===== src/rtl/uart_tx_arbiter.sv =====
// Two-requester round-robin UART transmitter: grants one byte at a time and sends it as 8N1.
// Define UART_TX_PARITY_EN to insert an even-parity bit (8E1).
module uart_tx_arbiter #(
   parameter int unsigned CLK_DIV = 5208
) (
   input  logic       clk,
   input  logic       rst_n,
   input  logic       req0,
   input  logic [7:0] data0,
   output logic       gnt0,
   input  logic       req1,
   input  logic [7:0] data1,
   output logic       gnt1,
   output logic       tx,
   output logic       busy,
   output logic       owner
);

   typedef enum logic [2:0] {
      IDLE,
      START,
      DATA,
`ifdef UART_TX_PARITY_EN
      PARITY,
`endif
      STOP
   } state_t;

   localparam logic [15:0] DIV_LAST = 16'(CLK_DIV - 1);

   state_t      state, state_n;
   logic [15:0] cnt, cnt_n;
   logic [2:0]  bit_idx, bit_idx_n;
   logic [7:0]  shreg, shreg_n;
   logic        last, last_n;
   logic        tx_n, busy_n, gnt0_n, gnt1_n, owner_n;
   logic        win;
   logic        bit_done;

   assign bit_done = (cnt == DIV_LAST);

   always_ff @(posedge clk or negedge rst_n) begin
      if (!rst_n) begin
         state   <= IDLE;
         cnt     <= '0;
         bit_idx <= '0;
         shreg   <= '0;
         last    <= 1'b1;
         tx      <= 1'b1;
         busy    <= 1'b0;
         gnt0    <= 1'b0;
         gnt1    <= 1'b0;
         owner   <= 1'b0;
      end else begin
         state   <= state_n;
         cnt     <= cnt_n;
         bit_idx <= bit_idx_n;
         shreg   <= shreg_n;
         last    <= last_n;
         tx      <= tx_n;
         busy    <= busy_n;
         gnt0    <= gnt0_n;
         gnt1    <= gnt1_n;
         owner   <= owner_n;
      end
   end

   // The shift register stays unshifted; bit_idx selects the bit on the line.
   always_comb begin
      state_n   = state;
      cnt_n     = cnt + 16'd1;
      bit_idx_n = bit_idx;
      shreg_n   = shreg;
      last_n    = last;
      tx_n      = tx;
      busy_n    = busy;
      gnt0_n    = 1'b0;
      gnt1_n    = 1'b0;
      owner_n   = owner;
      win       = (req0 && req1) ? ~last : req1;
      case (state)
         IDLE: begin
            cnt_n  = '0;
            tx_n   = 1'b1;
            busy_n = 1'b0;
            if (req0 || req1) begin
               shreg_n   = win ? data1 : data0;
               owner_n   = win;
               last_n    = win;
               gnt0_n    = ~win;
               gnt1_n    = win;
               tx_n      = 1'b0;
               busy_n    = 1'b1;
               bit_idx_n = '0;
               state_n   = START;
            end
         end
         START: begin
            if (bit_done) begin
               cnt_n   = '0;
               tx_n    = shreg[0];
               state_n = DATA;
            end
         end
         DATA: begin
            if (bit_done) begin
               cnt_n = '0;
               if (bit_idx == 3'd7) begin
                  bit_idx_n = '0;
`ifdef UART_TX_PARITY_EN
                  tx_n    = ^shreg;
                  state_n = PARITY;
`else
                  tx_n    = 1'b1;
                  state_n = STOP;
`endif
               end else begin
                  bit_idx_n = bit_idx + 3'd1;
                  tx_n      = shreg[bit_idx + 3'd1];
               end
            end
         end
`ifdef UART_TX_PARITY_EN
         PARITY: begin
            if (bit_done) begin
               cnt_n   = '0;
               tx_n    = 1'b1;
               state_n = STOP;
            end
         end
`endif
         STOP: begin
            if (bit_done) begin
               cnt_n   = '0;
               tx_n    = 1'b1;
               busy_n  = 1'b0;
               state_n = IDLE;
            end
         end
         default: begin
            cnt_n   = '0;
            tx_n    = 1'b1;
            busy_n  = 1'b0;
            state_n = IDLE;
         end
      endcase
   end

endmodule


===== config.mk =====
export PLATFORM = ihp-sg13g2
export DESIGN_NAME = uart_tx_arbiter
export DESIGN_NICKNAME = d
export VERILOG_FILES = /design/src/rtl/uart_tx_arbiter.sv
export SDC_FILE = /design/constraint.sdc
export NUM_CORES = 1
export LEC_CHECK = 0
export BUFFER_PORTS_ARGS = -buffer_cell sg13g2_buf_2
export CAP_MARGIN = 15
export CORE_AREA = 18 18 88 118
export DETAILED_ROUTE_END_ITERATION = 7
export DIE_AREA = 0 0 106 136
export HOLD_SLACK_MARGIN = 0.05
export PLACE_DENSITY = 0.73
export SETUP_SLACK_MARGIN = 0.2
export SYNTH_ARGS = -nofsm -noshare
export SYNTH_HDL_FRONTEND = slang
export SYNTH_SLANG_ARGS = --single-unit

===== constraint.sdc =====
create_clock -name clk -period 1.4 [get_ports clk]
set_input_delay 0.28 -clock clk [delete_from_list [all_inputs] [get_ports clk]]
set_output_delay 0.28 -clock clk [all_outputs]
set_load 0.01 [all_outputs]

===== ihp-sg13g2_excerpts/config.mk =====
# Some lines of ihp-sg13g2/config.mk
# The design's config.mk overrides what is set with ?=.
export DONT_USE_CELLS += \
sg13g2_lgcp_1 \
sg13g2_sighold \
sg13g2_slgcp_1 \
sg13g2_dfrbp_2
export IO_PLACER_V ?= Metal2
export IO_PLACER_H ?= Metal3
export MIN_ROUTING_LAYER    ?= Metal2
export MAX_ROUTING_LAYER    ?= Metal5

===== ihp-sg13g2_excerpts/tech.lef =====
# Some lines of ihp-sg13g2/lef/sg13g2_tech.lef
LAYER Metal2
  TYPE ROUTING ;
  DIRECTION VERTICAL ;
  PITCH 0.48 ;
  WIDTH 0.20 ;
END Metal2
LAYER Metal3
  TYPE ROUTING ;
  DIRECTION HORIZONTAL ;
  PITCH 0.42 ;
  WIDTH 0.20 ;
END Metal3
LAYER Metal4
  TYPE ROUTING ;
  DIRECTION VERTICAL ;
  PITCH 0.48 ;
  WIDTH 0.20 ;
END Metal4
LAYER Metal5
  TYPE ROUTING ;
  DIRECTION HORIZONTAL ;
  PITCH 0.42 ;
  WIDTH 0.20 ;
END Metal5
# Some lines of ihp-sg13g2/lef/sg13g2_stdcell.lef
SITE CoreSite
  CLASS CORE ;
  SIZE 0.48 BY 3.78 ;
END CoreSite

===== ihp-sg13g2_excerpts/setRC.tcl =====
# Some lines of ihp-sg13g2/setRC.tcl
# Resistance in kohm and capacitance in pF, per um of wire. Final timing uses extracted values instead.
set_layer_rc -layer Metal2 -resistance 2.53519E-03 -capacitance 1.69121E-04
set_layer_rc -layer Metal3 -resistance 1.54329E-03 -capacitance 1.82832E-04
set_layer_rc -layer Metal4 -resistance 6.31424E-04 -capacitance 1.66454E-04
set_layer_rc -layer Metal5 -resistance 6.84051E-04 -capacitance 8.57431E-05
set_wire_rc -signal -resistance 2.07259E-03 -capacitance 1.73072E-04
set_wire_rc -clock -resistance 2.48603E-03 -capacitance 1.44812E-04

===== ihp-sg13g2_excerpts/cells.lib =====
/* Parts of the Liberty data used for synthesis and timing (excerpt, values as in the source). It
   holds, for a selection of cell families, the type with the most instances after synthesis of run
   1. Some cells of the worst setup path after layout of run 1 are included. Some of that path's
   arcs have their delay table, with only the index points near the path's slews and loads. Of an
   arc's conditions, only those that set its delay on the path are kept. Further tables are
   examples, with their first few index points only. Everything else is left out. */
/* ihp-sg13g2/lib/sg13g2_stdcell_typ_1p20V_25C.lib */
library (sg13g2_stdcell_typ_1p20V_25C) {
  delay_model : table_lookup;
  capacitive_load_unit (1,pf);
  leakage_power_unit : "1pW";
  time_unit : "1ns";
  voltage_unit : "1V";
  nom_temperature : 25;
  nom_voltage : 1.2;
  operating_conditions (sg13g2_stdcell_typ_1p20V_25C) {
    process : 1;
    temperature : 25;
    voltage : 1.2;
  }
  power_lut_template (POWER_7x7ds1) {
    variable_1 : input_transition_time;
    variable_2 : total_output_net_capacitance;
  }
  lu_table_template (TIMING_DELAY_7x7ds1) {
    variable_1 : input_net_transition;
    variable_2 : total_output_net_capacitance;
  }
  power_lut_template (passive_POWER_7x1ds1) {
    variable_1 : input_transition_time;
  }
  cell (sg13g2_a21o_1) {
    area : 12.7008;
    pin (X) {
      direction : "output";
      function : "((A1*A2)+B1)";
      timing () {
        related_pin : "B1";
        timing_sense : positive_unate;
        timing_type : combinational;
        when : "(A1 * !A2)";
        cell_fall (TIMING_DELAY_7x7ds1) {
          index_1 ("0.0186, 0.0966");
          index_2 ("0.001, 0.0234");
          values ( \
            "0.0901402, 0.154753", \
            "0.12255, 0.187535" \
          );
        }
      }
    }
    pin (A1) {
      direction : "input";
      capacitance : 0.00271758;
      rise_capacitance : 0.00270998;
      fall_capacitance : 0.00272519;
    }
    pin (A2) {
      direction : "input";
      capacitance : 0.00280734;
      rise_capacitance : 0.00285139;
      fall_capacitance : 0.00276328;
    }
    pin (B1) {
      direction : "input";
      capacitance : 0.00263163;
      rise_capacitance : 0.00269596;
      fall_capacitance : 0.00256731;
    }
  }
  cell (sg13g2_and4_1) {
    area : 14.5152;
    pin (X) {
      direction : "output";
      function : "(A*B*C*D)";
      timing () {
        related_pin : "C";
        timing_sense : positive_unate;
        timing_type : combinational;
        cell_rise (TIMING_DELAY_7x7ds1) {
          index_1 ("0.0186, 0.0966");
          index_2 ("0.001, 0.0234");
          values ( \
            "0.135677, 0.218892", \
            "0.163985, 0.247489" \
          );
        }
      }
    }
    pin (A) {
      direction : "input";
      capacitance : 0.00236977;
      rise_capacitance : 0.0023564;
      fall_capacitance : 0.00238314;
    }
    pin (B) {
      direction : "input";
      capacitance : 0.00249579;
      rise_capacitance : 0.00253026;
      fall_capacitance : 0.00246131;
    }
    pin (C) {
      direction : "input";
      capacitance : 0.00249119;
      rise_capacitance : 0.00253497;
      fall_capacitance : 0.00244741;
    }
    pin (D) {
      direction : "input";
      capacitance : 0.00249915;
      rise_capacitance : 0.00255237;
      fall_capacitance : 0.00244592;
    }
  }
  cell (sg13g2_dfrbpq_1) {
    area : 48.9888;
    cell_leakage_power : 510.516;
    pin (Q) {
      direction : "output";
      function : "IQ";
      timing () {
        related_pin : "CLK";
        timing_sense : non_unate;
        timing_type : rising_edge;
        cell_rise (TIMING_DELAY_7x7ds1) {
          index_1 ("0.0186, 0.0966, 0.174");
          index_2 ("0.0234, 0.039, 0.0648");
          values ( \
            "0.221556, 0.264872, 0.336742", \
            "0.259702, 0.303134, 0.374646", \
            "0.28525, 0.328671, 0.400172" \
          );
        }
      }
    }
    pin (CLK) {
      direction : "input";
      capacitance : 0.00276968;
      rise_capacitance : 0.00296935;
      fall_capacitance : 0.00253673;
      internal_power () {
        rise_power (passive_POWER_7x1ds1) {
          index_1 ("0.0186, 0.0966, 0.174");
          values ( \
            "0.0110468, 0.0106605, 0.0106869" \
          );
        }
      }
    }
    pin (D) {
      direction : "input";
      capacitance : 0.00141962;
      rise_capacitance : 0.00140953;
      fall_capacitance : 0.00142972;
    }
    pin (RESET_B) {
      direction : "input";
      capacitance : 0.00508666;
      rise_capacitance : 0.00509659;
      fall_capacitance : 0.00507838;
    }
    ff (IQ,IQN) {
      clear : "RESET_B'";
      clocked_on : "CLK";
      next_state : "D";
    }
  }
  cell (sg13g2_mux2_1) {
    area : 18.144;
    cell_leakage_power : 246.339;
    pin (X) {
      direction : "output";
      function : "(!S*A0)+(S*A1)";
      timing () {
        related_pin : "S";
        timing_sense : negative_unate;
        timing_type : combinational;
        when : "(A0 * !A1)";
        cell_fall (TIMING_DELAY_7x7ds1) {
          index_1 ("0.0186, 0.0966, 0.174");
          index_2 ("0.001, 0.0234, 0.039");
          values ( \
            "0.138607, 0.204684, 0.240811", \
            "0.171992, 0.237997, 0.274246", \
            "0.193266, 0.259153, 0.295551" \
          );
        }
      }
      internal_power () {
        related_pin : "S";
        rise_power (POWER_7x7ds1) {
          index_1 ("0.0186, 0.0966, 0.174");
          index_2 ("0.001, 0.0234");
          values ( \
            "0.00907677, 0.00945737", \
            "0.00898543, 0.00934673", \
            "0.00895423, 0.00924473" \
          );
        }
      }
    }
    pin (A0) {
      direction : "input";
      capacitance : 0.00278055;
      rise_capacitance : 0.00282301;
      fall_capacitance : 0.00273808;
    }
    pin (A1) {
      direction : "input";
      capacitance : 0.00288461;
      rise_capacitance : 0.0029269;
      fall_capacitance : 0.00284232;
    }
    pin (S) {
      direction : "input";
      capacitance : 0.00505031;
      rise_capacitance : 0.00509659;
      fall_capacitance : 0.00500403;
    }
  }
  cell (sg13g2_nand2_1) {
    area : 7.2576;
    cell_leakage_power : 81.2456;
    pin (Y) {
      direction : "output";
      function : "!(A*B)";
    }
    pin (A) {
      direction : "input";
      capacitance : 0.00288593;
      rise_capacitance : 0.00292764;
      fall_capacitance : 0.00284422;
    }
    pin (B) {
      direction : "input";
      capacitance : 0.00297812;
      rise_capacitance : 0.00309603;
      fall_capacitance : 0.0028602;
    }
  }
  cell (sg13g2_nor2_1) {
    area : 7.2576;
    cell_leakage_power : 82.9235;
    pin (Y) {
      direction : "output";
      function : "!(A+B)";
    }
    pin (A) {
      direction : "input";
      capacitance : 0.00304068;
      rise_capacitance : 0.00301218;
      fall_capacitance : 0.00306918;
    }
    pin (B) {
      direction : "input";
      capacitance : 0.00291906;
      rise_capacitance : 0.00299277;
      fall_capacitance : 0.00284534;
    }
  }
  cell (sg13g2_xnor2_1) {
    area : 14.5152;
    cell_leakage_power : 194.767;
    pin (Y) {
      direction : "output";
      function : "!(A^B)";
    }
    pin (A) {
      direction : "input";
      capacitance : 0.00562179;
      rise_capacitance : 0.00565498;
      fall_capacitance : 0.0055886;
    }
    pin (B) {
      direction : "input";
      capacitance : 0.00508831;
      rise_capacitance : 0.00510961;
      fall_capacitance : 0.00506701;
    }
  }
}

# Word level (Yosys, flattened, before mapping)
# Index checks and enable logic that the tools add are counted.
dict set report totals {
  ff_bits 36
  output_inout_bits 5
  elab_cells 66
}
dict set report classes {
  addsub 2
  order_cmp 1
  eq_ne 10
  muxes 29
  n_bitwise 3
  reduce_logical 11
}
# cell count
set ops {}
lappend ops {{16-bit two-way mux} 2}
lappend ops {{3-bit two-way mux} 8}
lappend ops {{16-bit by 1-bit adder with 16-bit output (second input constant)} 1}
lappend ops {{16-bit by 13-bit equality test with 1-bit output (second input constant)} 1}
lappend ops {{1-bit two-way mux} 13}
lappend ops {{3-bit case mux with 4 select lines} 1}
lappend ops {{2-bit != test (second input constant)} 5}
lappend ops {{8-bit two-way mux} 1}
lappend ops {{3-bit by 2-bit equality test with 1-bit output (second input constant)} 2}
lappend ops {{3-bit case mux with 2 select lines} 1}
lappend ops {{3-bit AND reduction} 2}
lappend ops {{5-bit AND reduction} 1}
lappend ops {{3-bit by 4-bit < comparator with 1-bit output (second input constant)} 1}
lappend ops {{1-bit case mux with 4 select lines} 1}
lappend ops {{2-bit AND reduction} 2}
lappend ops {{3-bit by 1-bit adder with 3-bit output (second input constant)} 1}
lappend ops {{1-bit binary-select mux with 3-bit select} 1}
lappend ops {{3-bit by 1-bit equality test with 1-bit output (second input constant)} 1}
lappend ops {{3-bit equality test (second input constant)} 1}
lappend ops {{3-bit logical NOT} 1}
lappend ops {{1-bit NOT} 3}
lappend ops {{1-bit case mux with 3 select lines} 1}
lappend ops {{3-bit OR reduction} 1}
lappend ops {{2-bit nonzero test} 1}
lappend ops {{3 further kinds} 3}

# Longest topological paths before layout
# Gate-level depths: netlist of run 1.
dict set report depth {
  ltp_word 6
  ltp_mapped 7
  ltp_nobuf 5
}

# Worst setup path before layout of run 1
# OpenSTA, ideal clock, no wires.
dict set report synth_path {
  kind {reg2reg}
  start {register cnt[6]}
  end {register tx}
  arrival_ps 1024
  t_required_ps 1278
  setup_slack_ps 254
  stages_incl_launch_ff 8
  cell_sequence {dfrbpq_1 inv_1 nor4_1 and4_1 buf_2 or2_1 buf_8 mux2_1}
}
dict set report synth_between {
  elab_chain_len 3
}
# element line
set synth_rtl {}
lappend synth_rtl {{from (decl)} 32} ;# logic [15:0] cnt, cnt_n;
lappend synth_rtl {{from (signal assigned)} 56} ;# cnt <= cnt_n;
lappend synth_rtl {{16-bit by 13-bit equality test with 1-bit output *} 40} ;# assign bit_done = (cnt == DIV_LAST);
lappend synth_rtl {{2-bit != test (no source line)} n/a}
lappend synth_rtl {{3-bit AND reduction (no source line) *} n/a}
lappend synth_rtl {{to (signal assigned)} 60} ;# tx <= tx_n;
lappend synth_rtl {{to (decl)} 14} ;# output logic tx,
# Mark *: on every way between the ends. The rest lies on a longest branch, timed or not.
# A chain may end at the register's enable or synchronous reset.

# Worst setup path after layout of run 1
dict set report layout_path {
  start {register cnt[4]}
  end {register bit_idx[2]}
}
dict set report layout_between {
  elab_chain_len 3
}
# element line
set layout_rtl {}
lappend layout_rtl {{16-bit by 13-bit equality test with 1-bit output} 40}
lappend layout_rtl {{2-bit != test (no source line)} n/a}
lappend layout_rtl {{3-bit AND reduction (no source line)} n/a}
lappend layout_rtl {{to (signal assigned)} 57} ;# bit_idx <= bit_idx_n;
lappend layout_rtl {{to (decl)} 33} ;# logic [2:0] bit_idx, bit_idx_n;
# No other way between the ends.

# The excerpt's cells in the synthesized netlist of run 1
# cell_type count total_area_um2
set synth_cell_usage {}
lappend synth_cell_usage {dfrbpq_1 35 1714.6}
lappend synth_cell_usage {nor2_1 28 203.2}
lappend synth_cell_usage {mux2_1 19 344.7}
lappend synth_cell_usage {nand2_1 11 79.8}
lappend synth_cell_usage {xnor2_1 9 130.6}
lappend synth_cell_usage {a21o_1 5 63.5}
lappend synth_cell_usage {and4_1 3 43.5}
lappend synth_cell_usage {{types not in the excerpt (21)} 61 644.0}
lappend synth_cell_usage {total 171 3224.1}

# Slew, load and delay along the final worst setup path of run 1
# With extracted wires. A load is pins plus wire; the timer also models wire resistance, so a delay can differ from the table's value at that load.
dict set report layout_path_start {
  kind {reg2reg}
  launch_clk_at_ns 0.2192
}
# cell_type arc edge_in_out wire_delay_in_ns input_transition_ns load_pF arc_delay_ns
set layout_path_arcs {}
lappend layout_path_arcs {dfrbpq_1 {CLK -> Q} {rise -> rise} 0.0000 0.0388 0.0270 0.2412}
lappend layout_path_arcs {and4_1 {A -> X} {rise -> rise} 0.0006 0.1153 0.0155 0.2039}
lappend layout_path_arcs {and2_1 {B -> X} {rise -> rise} 0.0003 0.0862 0.0082 0.1199}
lappend layout_path_arcs {and4_1 {C -> X} {rise -> rise} 0.0001 0.0485 0.0118 0.1866}
lappend layout_path_arcs {mux2_1 {S -> X} {rise -> fall} 0.0002 0.0727 0.0035 0.1691}
lappend layout_path_arcs {a21o_1 {B1 -> X} {fall -> fall} 0.0000 0.0366 0.0034 0.1046}
dict set report layout_capture {
  arrival_ns 1.2457
  t_required_ns 1.5075
  setup_slack_ns 0.2618
}

==> metrics.md, run 1 <==
| Metric | Value |
|---|---|
| Outcome | complete, no violations |
| Dpl cell area | 3450 sq um |
| Sw power | 0.259 mW |
| Type of origin of the critical path | flip-flop |
| Sequential area share after synthesis | 0.532 |
| Setup TNS | 0 ns |
| Initial DRC Count | 82 |
| Fill cells | 392 |
| Sw frac | 0.139 |
| # clock sinks | 35 |
| Final setup vio count | 0 |
| WS Path Type | reg -> reg |
| CTS HTree Levels | 3 |
| Vias in the first global route | 1316 |
| Slew @ Worst Pin | 0.242 ns |
| Layout Nets | 238 |
| Antenna Cells | 0 |
| Root Buffer | buf_4 |
| Later-pin clock latency in the skew report | 0.22 ns |
| Worst path required time | 1.51 ns |
| Synth area leader | dfrbpq_1 |
| Via density | 5.85 |
| CP endpoint kind | flip-flop |
| Post-synthesis simple-gate area fraction | 0.204 |
| Sequential fraction of design power | 0.713 |
| Top delay family on crit path | simple AND/OR/NAND/NOR gates |
| Skew final | approximately 0.0046 ns |
| Peak Freq | about 880 MHz |
| Area of the multi-input gates | 1430 sq um |
| CP max-delay cell | dfrbpq_1 |
| Core area | 6840 sq um |
| Comb power frac | 0.029 |
| Final ANT Viol Nets | 0 |
| FF+latch area | 1720 sq um |
| Share of layout cells above drive strength 1 | 0.226 |
| I/O pin total | 25 |
| IO Port Bufs | 24 |
| Clk network pwr share | 0.258 |
| WL per Instance | 23.7 um |
| LEAKAGE | 210 nW |
| Top-area cell type share of the netlist area | 0.532 |
| FP Rows | 26 |
| DR pass1 iterations | 4 |
| Crit-path max cell delay | 0.24 ns |
| Critical path buffers and inverters | 0 |
| CTS Buf Count | 9 |
| RSZ-0062 raised after global routing | true |
| RD Place Congestion | 0.522 |
| DIE AREA | 14400 sq um |
| Final Hold Viols | 0 |
| Drc violations | 0 |
| CTS tree | built |
| Power Density | ~500 nW/um^2 |
| HP Class | in -> async |
| Hold_buf cts | 0 |
| Xor/xnor share of the synthesized area | 0.0720 |
| Compound-Gate Fraction of Synth Area | 0.0366 |
| Syn-to-layout area delta | 15.7% |
| Slew margin rel. | 0.903 |
| CP most frequent cell | and4_1 |
| VDD IR-drop max | 3.26 mV |
| Main combinational cell family by area after synthesis | simple AND/OR/NAND/NOR gates |
| Synth Register Bits | 35 |
| Fin crit share | 0.813 |
| Tot GR Track Use | 0.0556 |
| Routed via count | 1293 |
| CP Cell Sequence | and4_1, and2_1, and4_1, mux2_1, a21o_1 |
| Critical-path maximum fanout | 4 |
| N_taps | 0 |
| Syn Nets | ~190 |
| Fin crit period | between 1 and 1.5 ns |
| Pint | 1.60 mW |
| Max clock buf depth | 2 |
| Congestion Overflow GR | 0 |
| Max_cap viols | 0 |
| Final WL | 5230 um |
| Die height | approximately 140 um |
| Initial Util | 0.471 |
| Yosys cell types | 28 |
| Critical Path AT | between 1 and 1.5 ns |
| Pin count of the biggest net entering global routing | 9 |
| Clock Pin Slew Worst Setup and Hold Paths | 0.04 ns |
| Initial antenna violation count | 0 |
| Post-route cell area | 3730 sq um |
| Synth area leaders | dfrbpq_1 53%, mux2_1 11%, nor2_1 6.3% |
| First-pass GRT wire length | 8240 um |
| Mux cell area share after synthesis | 0.119 |
| Slew Limit Fails | 0 |
| Max-fanout violation count | 0 |
| Total power | between 1.5 and 2 mW |
| Die Wd | roughly 110 um |
| YS warnings | 1 |
| Post-Synthesis Cell Area | 3220 sq um |
| Detailed placement HPWL | 3790 um |
| Synth Instances | roughly 170 |
| Avg Inst Size Synth | 18.9 sq um |
## what timing repair did
item	CTS	global route
setup buffers	1	7
pin swaps	0	6
gates resized for setup	3	7
endpoints found under the setup margin	4	15
## layout by cell type, fill, tap and decap left out, types with 5 or more instances in the layout
master and n:
buf_2 29, nand4_1 5, and2_1 6, nand2_1 11, xor2_1 7, buf_4 10
nor2_1 27, nand3_1 5, xnor2_1 9, dfrbpq_1 34, buf_1 13, a21o_1 5
mux2_1 19, inv_1 13
## power groups by stage
| stage | logic, mW | registers [mW] | clock network, mW |
|---|---|---|---|
| after floorplan | 0.0192 | 1.34 | 0 |
| after global placement | 0.0529 | 1.34 | 0 |
| after detailed placement | 0.0539 | 1.34 | 0 |
| after CTS | 0.0540 | 1.33 | 0.500 |
| after global routing | 0.0597 | 1.32 | 0.548 |
| final | 0.0536 | 1.33 | 0.480 |
## routing by layer
| layer | share of wire | wire length [um] | global-route usage | up-vias |
|---|---|---|---|---|
| Metal5 | 0 | 0 | 0 | - |
| Metal2 | 0.54 | 2840 | 0.149 | 553 |
| Metal4 | 0.052 | 273 | 0.00478 | 0 |
| Metal3 | 0.40 | 2110 | 0.0785 | 33 |
| Metal1 | - | - | - | 707 |
## path summary, 6_finish.rpt
kind                                   from                endpoint  slack [ns]  depth (start not counted)
max                        cnt[4]$_DFF_PN0_  bit_idx[2]$_DFFE_PN0P_        0.26                          5
min                                   rst_n          gnt1$_DFF_PN0_        0.27                          1
max reg2reg                cnt[4]$_DFF_PN0_  bit_idx[2]$_DFFE_PN0P_        0.26                          5
min reg2reg                cnt[0]$_DFF_PN0_        cnt[0]$_DFF_PN0_        0.29                          1
max in group asynchronous             rst_n       cnt[11]$_DFF_PN0_        0.82                          2
min in group clk           cnt[0]$_DFF_PN0_        cnt[0]$_DFF_PN0_        0.29                          1
## through the flow
step / std cells / hold WS (ns) / util / setup WS [ns]
floorplan: 171 / 0.293 / - / 0.254
global route: 221 / 0.257 / 0.545 / 0.176
CTS: 214 / 0.269 / 0.533 / 0.207
detailed placement: 199 / 0.304 / 0.505 / 0.127
global placement: 199 / 0.302 / 0.505 / 0.181
finish: 221 / 0.274 / 0.545 / 0.262
## layout make-up
type                            instances  share of cell area
Sequential cell                        35               0.460
Multi-Input combinational cell        120               0.384
Timing Repair Buffer                   43              0.0997
Clock buffer                            9              0.0350
Inverter                                9              0.0136
Clock inverter                          5             0.00730
## flip-flops by register name (all words and copies together), names as in the netlist
name and count:
state 2, tx 1, owner 1, cnt 16, gnt1 1, last 1
bit_idx 3, shreg 8, busy 1, gnt0 1
## kinds of logic after synthesis
logic type,after synthesis
compound gates,10
xor+xnor,16
buf+inv,16
flops,35
mux,20
simple gates,74
## cell usage after synthesis, drive strengths merged
cell type  count
mux2          19
nand2         11
mux4           1
nor4           5
nor3           4
inv            9
buf            7
a221oi         1
a22oi          2
o21ai          1
and2           6
nor2          28
xor2           7
nor2b          2
nand2b         2
a21o           5
a21oi          1
dfrbpq        35
or2            2
nand4          5
xnor2          9
and4           3
nand3          5
and3           1
Note: power is estimated with default switching activity, not from simulation.
==> inputs of run 2 (changes only) <==
==> constraint.sdc (replaced) <==
create_clock -name clk -period 1.15 [get_ports clk]
set_input_delay 0.23 -clock clk [delete_from_list [all_inputs] [get_ports clk]]
set_output_delay 0.23 -clock clk [all_outputs]
set_load 0.01 [all_outputs]
==> run 2 against run 1 <==
Core utilization grew 4.4 points. Clock skew rose by 0.00067 ns. First-iteration DRC count grew 3.7%. Power is 24% higher. Combinational power rose by 30%. Sequential share of layout area decreased by 2.8 points. Final cell count increased by 13%. Hold slack got worse by 0.012 ns. Critical path type unchanged. Largest cell class unchanged. Highest routed layer unchanged.
==> metrics.md, run 2 (synthesis gave the netlist of run 1 again) <==
| Metric | Value |
|---|---|
| Outcome | complete, no violations |
| Reg with most FFs | cnt |
| Commonest non-fill, non-tap cell in the layout | buf_1 |
| Most frequent cells in the layout | 37 x buf_1, 32 x buf_2, 20 x nor2_1, 20 x dfrbpq_1, 19 x mux2_1 |
| Worst path required time | 1.26 ns |
| Peak Freq | 915 MHz |
| Final WL | 5950 um |
| Pin count of the biggest net entering global routing | 9 |
| Syn-to-layout area delta | 25.0% |
| Sw power | 0.337 mW |
| Max layer used | Metal4 |
| Largest registers | cnt: 16 flops, shreg: 8 flops, bit_idx: 3 flops |
| WL per Instance | roughly 24 um |
| Final Hold Viols | 0 |
| DIE AREA | 14400 sq um |
| RD Place Congestion | approximately 0.53 |
| Sw frac | 0.146 |
| Core area | between 6000 and 7000 sq um |
| Fin crit period | 1.09 ns |
| Number of flip-flops in the largest register | 16 |
| Die Wd | 106 um |
| Initial Util | 0.471 |
| Slew Limit Fails | 0 |
| Critical-path maximum fanout | 3 |
| CP endpoint kind | flip-flop |
| Fin crit share | 0.950 |
| Critical Path AT | 1.20 ns |
| Layout Nets | 265 |
| Setup TNS | 0 ns |
| Reg2reg path depth | 5 |
| Sequential fraction of design power | 0.700 |
| Final setup vio count | 0 |
| Slew @ Worst Pin | 0.236 ns |
| Die height | 136 um |
| Post-route insts no fill | 250 |
| Detailed placement HPWL | 3990 um |
| Vias in the first global route | between 1500 and 2000 |
| Final ANT Viol Nets | 0 |
| # placed instances | 204 |
| Metal2 Wirelength | around 3600 um |
| VDD IR-drop max | 2.91 mV |
| Clock Pin Slew Worst Setup and Hold Paths | 0.04 ns |
| LEAKAGE | slightly below 200 nW |
| HP Class | in -> async |
| Max_cap viols | 0 |
| WS Path Type | reg -> reg |
| Final core occ | 0.589 |
| Initial DRC Count | 85 |
| Power Density | 573 nW/um^2 |
| Via density | 5.90 |
| I/O pin total | 25 |
| Clk network pwr share | 0.270 |
| Initial antenna violation count | 0 |
| CTS tree | built |
| DR WL Metal3 | approximately 2200 um |
| DR pass1 iterations | 4 |
| IO Port Bufs | 24 |
| Root Buffer | buf_4 |
| Type of origin of the critical path | flip-flop |
| Drc violations | 0 |
| # clock sinks | 35 |
| RSZ-0062 raised after global routing | true |
| First-pass GRT wire length | slightly below 10000 um |
| Comb power frac | 0.030 |
| Routed via count | 1475 |
| Metal4 WL | roughly 170 um |
| Antenna Cells | 0 |
| Tot GR Track Use | 0.0647 |
| CTS HTree Levels | 3 |
| FP Rows | 26 |
| Max clock buf depth | 2 |
| CTS Buf Count | 9 |
| N_taps | 0 |
| Max-fanout violation count | 0 |
| Skew final | 0.00527 ns |
| Later-pin clock latency in the skew report | 0.23 ns |
| Slew margin rel. | 0.906 |
| Share of layout cells above drive strength 1 | 0.316 |
| Pint | just under 2 mW |
| Congestion Overflow GR | 0 |
-- run 2: cell types whose count changed in the layout (fill, tap and decap cells not counted), moves of 7 or more --
| cell | delta |
|---|---|
| buf_1 | +24 |
| dfrbpq_1 | -14 |
| dfrbpq_2 | +14 |
| nor2_1 | -7 |
| nor2_2 | +7 |
-- run 2: power groups by stage --
stage	sequential, mW	combinational, mW	clock (mW)
floorplan	1.64	0.0233	0
global route	1.61	0.0761	0.705
global placement	1.63	0.0654	0
CTS	1.62	0.0688	0.633
detailed placement	1.63	0.0684	0
finish	1.62	0.0698	0.623
-- run 2: worst paths after layout --
kind                                   start                     end  slack [ns]
max reg2reg                 cnt[3]$_DFF_PN0_  bit_idx[2]$_DFFE_PN0P_        0.06
min in group clk                    data0[2]    shreg[2]$_DFFE_PN0P_        0.28
max                         cnt[3]$_DFF_PN0_  bit_idx[2]$_DFFE_PN0P_        0.06
min reg2reg                owner$_DFFE_PN0P_       owner$_DFFE_PN0P_        0.31
min                                    rst_n        cnt[3]$_DFF_PN0_        0.26
max in group asynchronous              rst_n          tx$_DFFE_PN1P_        0.58
-- run 2: layer usage --
metal,GRT usage,vias to the layer above
Metal1,-,768
Metal5,0,-
Metal3,0.0837,29
Metal2,0.187,678
Metal4,0.00171,0
-- run 2: timing repair --
action,4_1_cts,5_1_grt
gates resized for setup,25,7
pin swaps,20,11
hold buffers,0,0
endpoints found under the setup margin,27,27
setup buffers,27,3
-- run 2: final cells by class --
class                   instances  area (sq um)
clock buffers                  11           145
clock inverters                 5          27.2
fillers                       365          2810
inverters                       9          54.4
multi-input cells             120          1460
flip-flops and latches         35          1740
repair buffers                 70           597
-- run 2: worst max-delay path, cell delays in order, from the launching register on --
cell and delay, ns:
dfrbpq_2 0.20, nor4_2 0.17, and2_1 0.14, and4_1 0.19, mux2_1 0.18, a21o_1 0.10
-- run 2: per-stage QoR --
step | total power, mW | instance area [sq um] | hold WS, ns | setup WS, ns
after global routing | 2.40 | 4030 | 0.242 | 0.0138
after floorplan | 1.66 | 3270 | 0.265 | 0.0717
after global placement | 1.70 | 3540 | 0.281 | -0.0102
after CTS | 2.32 | 3990 | 0.256 | 0.0935
final | 2.31 | 4030 | 0.262 | 0.0576
after detailed placement | 1.70 | 3540 | 0.281 | -0.0262
==> inputs of run 3 (changes only) <==
--- a/config.mk
+++ b/config.mk
@@ -7,11 +7,13 @@
 export LEC_CHECK = 0
 export BUFFER_PORTS_ARGS = -buffer_cell sg13g2_buf_2
 export CAP_MARGIN = 15
-export CORE_AREA = 18 18 88 118
+export CELL_PAD_IN_SITES_DETAIL_PLACEMENT = 1
+export CELL_PAD_IN_SITES_GLOBAL_PLACEMENT = 2
+export CORE_AREA = 18 18 96 130
 export DETAILED_ROUTE_END_ITERATION = 7
-export DIE_AREA = 0 0 106 136
+export DIE_AREA = 0 0 114 148
 export HOLD_SLACK_MARGIN = 0.05
-export PLACE_DENSITY = 0.73
+export PLACE_DENSITY = 0.82
 export SETUP_SLACK_MARGIN = 0.2
 export SYNTH_ARGS = -nofsm -noshare
 export SYNTH_HDL_FRONTEND = slang
==> run 3 against run 2 <==
Via count increased by 2.1%. Setup slack lost 0.012 ns. Hold slack lost 0.020 ns. First-iteration DRC count is 8.2% lower. Core utilization decreased by 11 points. Maximum frequency fell by 1.1%. Critical path depth did not move. Die area is 17% higher. Count of clock-buffer cells in the layout stayed put. Sequential share of layout area is 0.61 points lower. Clock power is essentially flat. Sequential cell count unchanged. Critical endpoint unchanged. Largest power group unchanged.
==> metrics.md, run 3 (synthesis gave the netlist of run 1 again) <==
| Metric | Value |
|---|---|
| Setup TNS | 0 ns |
| Comb power frac | 0.031 |
| N_taps | 0 |
| Final setup vio count | 0 |
| DR pass1 iterations | 4 |
| Pint | between 1.5 and 2 mW |
| Layout Nets | 270 |
| Setup slack at placement | -0.0614 ns |
| Congestion Overflow GR | 0 |
| Slew margin rel. | 0.908 |
| Initial antenna violation count | 0 |
| Power Density | 567 nW/um^2 |
| Area of the multi-input gates | 1460 sq um |
| Clock Pin Slew Worst Setup and Hold Paths | 0.04 ns |
| Via density | 5.91 |
| Initial Util | 0.378 |
| RD Place Congestion | 0.530 |
| First-pass GRT wire length | 10300 um |
| I/O pin total | 25 |
| Critical-path maximum fanout | 6 |
| Antenna Cells | 0 |
| Fill cells | 582 |
| Hold_buf cts | 0 |
| Pin count of the biggest net entering global routing | 9 |
| Initial DRC Count | 78 |
| Die Wd | 114 um |
| CP endpoint kind | flip-flop |
| Dpl cell area | roughly 3600 sq um |
| Syn-to-layout area delta | 26.4% |
| # clock sinks | 35 |
| DIE AREA | 16900 sq um |
| Max-fanout violation count | 0 |
| Clk network pwr share | 0.269 |
| Drc violations | 0 |
| Max_cap viols | 0 |
| VDD IR-drop max | 4.88 mV |
| IO Port Bufs | 24 |
| CTS Buf Count | 9 |
| Slew @ Worst Pin | 0.231 ns |
| Share of layout cells above drive strength 1 | 0.278 |
| Max clock buf depth | 2 |
| Later-pin clock latency in the skew report | 0.23 ns |
| Type of origin of the critical path | flip-flop |
| Final core occ | 0.478 |
| Core area | 8520 sq um |
| Slew Limit Fails | 0 |
| Number of flip-flops in the largest register | 16 |
| Outcome | complete, no violations |
| Skew final | ~0.0048 ns |
| Detailed placement HPWL | 4670 um |
| Critical Path AT | 1.22 ns |
| Die height | 148 um |
| LEAKAGE | 275 nW |
| Sw frac | 0.146 |
| Sequential fraction of design power | 0.700 |
| Peak Freq | 905 MHz |
| Vias in the first global route | 1557 |
| CTS HTree Levels | 3 |
| FP Rows | 29 |
| Routed via count | between 1500 and 2000 |
| CTS tree | built |
| WS Path Type | reg -> reg |
| Total power | about 2.3 mW |
| Reg with most FFs | cnt |
| Final Hold Viols | 0 |
| Most frequent cells in the layout | 45 x buf_1, 28 x buf_2, 23 x dfrbpq_1, 22 x nor2_1, 19 x mux2_1 |
| Sw power | around 0.34 mW |
| HP Class | in -> async |
| Final ANT Viol Nets | 0 |
| Tot GR Track Use | 0.0570 |
| Largest registers | cnt: 16 flops, shreg: 8 flops, bit_idx: 3 flops |
| WL per Instance | 25.7 um |
| Final worst slack | ~0.045 ns |
| Worst path required time | between 1 and 1.5 ns |
| Fin crit share | 0.961 |
| Post-route cell area | ~4100 sq um |
| RSZ-0062 raised after global routing | true |
| Commonest non-fill, non-tap cell in the layout | buf_1 |
| Fin crit period | about 1.1 ns |
| Root Buffer | buf_4 |
| FF+latch area | 1740 sq um |
| Final WL | 6550 um |
==> run 3: cell types whose count changed in the layout (fill, tap and decap cells not counted), moves of 2 or more <==
cell,previous run,this run
buf_1,37,45
buf_2,32,28
buf_8,1,3
dfrbpq_1,20,23
dfrbpq_2,15,12
nor2_1,20,22
nor2_2,8,6
==> run 3: timing repair <==
item | in CTS | in global routing
resized for setup | 17 | 7
pin swaps | 25 | 15
endpoints found under the setup margin | 26 | 31
endpoints found under the hold margin | 0 | 0
setup buffers | 22 | 9
==> run 3: critical path, stage by stage, from the launching register on <==
cell      delay, ns
dfrbpq_2       0.22
nor4_2         0.19
and2_1         0.14
and4_1         0.16
mux2_1         0.17
a21o_1         0.11
==> run 3: final timing paths <==
kind,startpoint,cells after the start,slack [ns],end
max in group asynchronous,rst_n,2,0.61,gnt0$_DFF_PN0_
worst min-delay path,rst_n,1,0.24,shreg[1]$_DFFE_PN0P_
worst max-delay path,cnt[9]$_DFF_PN0_,5,0.05,bit_idx[2]$_DFFE_PN0P_
min in group clk,data0[2],3,0.28,shreg[2]$_DFFE_PN0P_
worst min register to register,owner$_DFFE_PN0P_,1,0.32,owner$_DFFE_PN0P_
worst max register to register,cnt[9]$_DFF_PN0_,5,0.05,bit_idx[2]$_DFFE_PN0P_
==> run 3: per-stage QoR <==
step	hold slack [ns]	instances
after floorplan	0.265	171
after global placement	0.276	208
after detailed placement	0.285	208
after CTS	0.245	246
after global routing	0.234	255
final	0.241	255
==> run 3: layer usage <==
layer,GRT usage,vias to the layer above,routed length (um)
Metal2,0.157,711,3950
Metal5,0,-,0
Metal4,0,0,71
Metal3,0.0790,21,2530
Metal1,-,774,-
==> run 3: area by class of cell <==
type / count / area share
clock buffers: 11 / 0.0356
clock inverters: 5 / 0.00668
repair buffers: 75 / 0.160
inverters: 9 / 0.0129
flip-flops and latches: 35 / 0.426
multi-input cells: 120 / 0.359
==> run 3: power by group through the flow <==
stage | logic, mW | registers (mW) | clock network (mW)
final | 0.0713 | 1.62 | 0.621
after global routing | 0.0780 | 1.61 | 0.688
after CTS | 0.0715 | 1.62 | 0.633
after detailed placement | 0.0712 | 1.63 | 0
after global placement | 0.0679 | 1.63 | 0
after floorplan | 0.0233 | 1.64 | 0
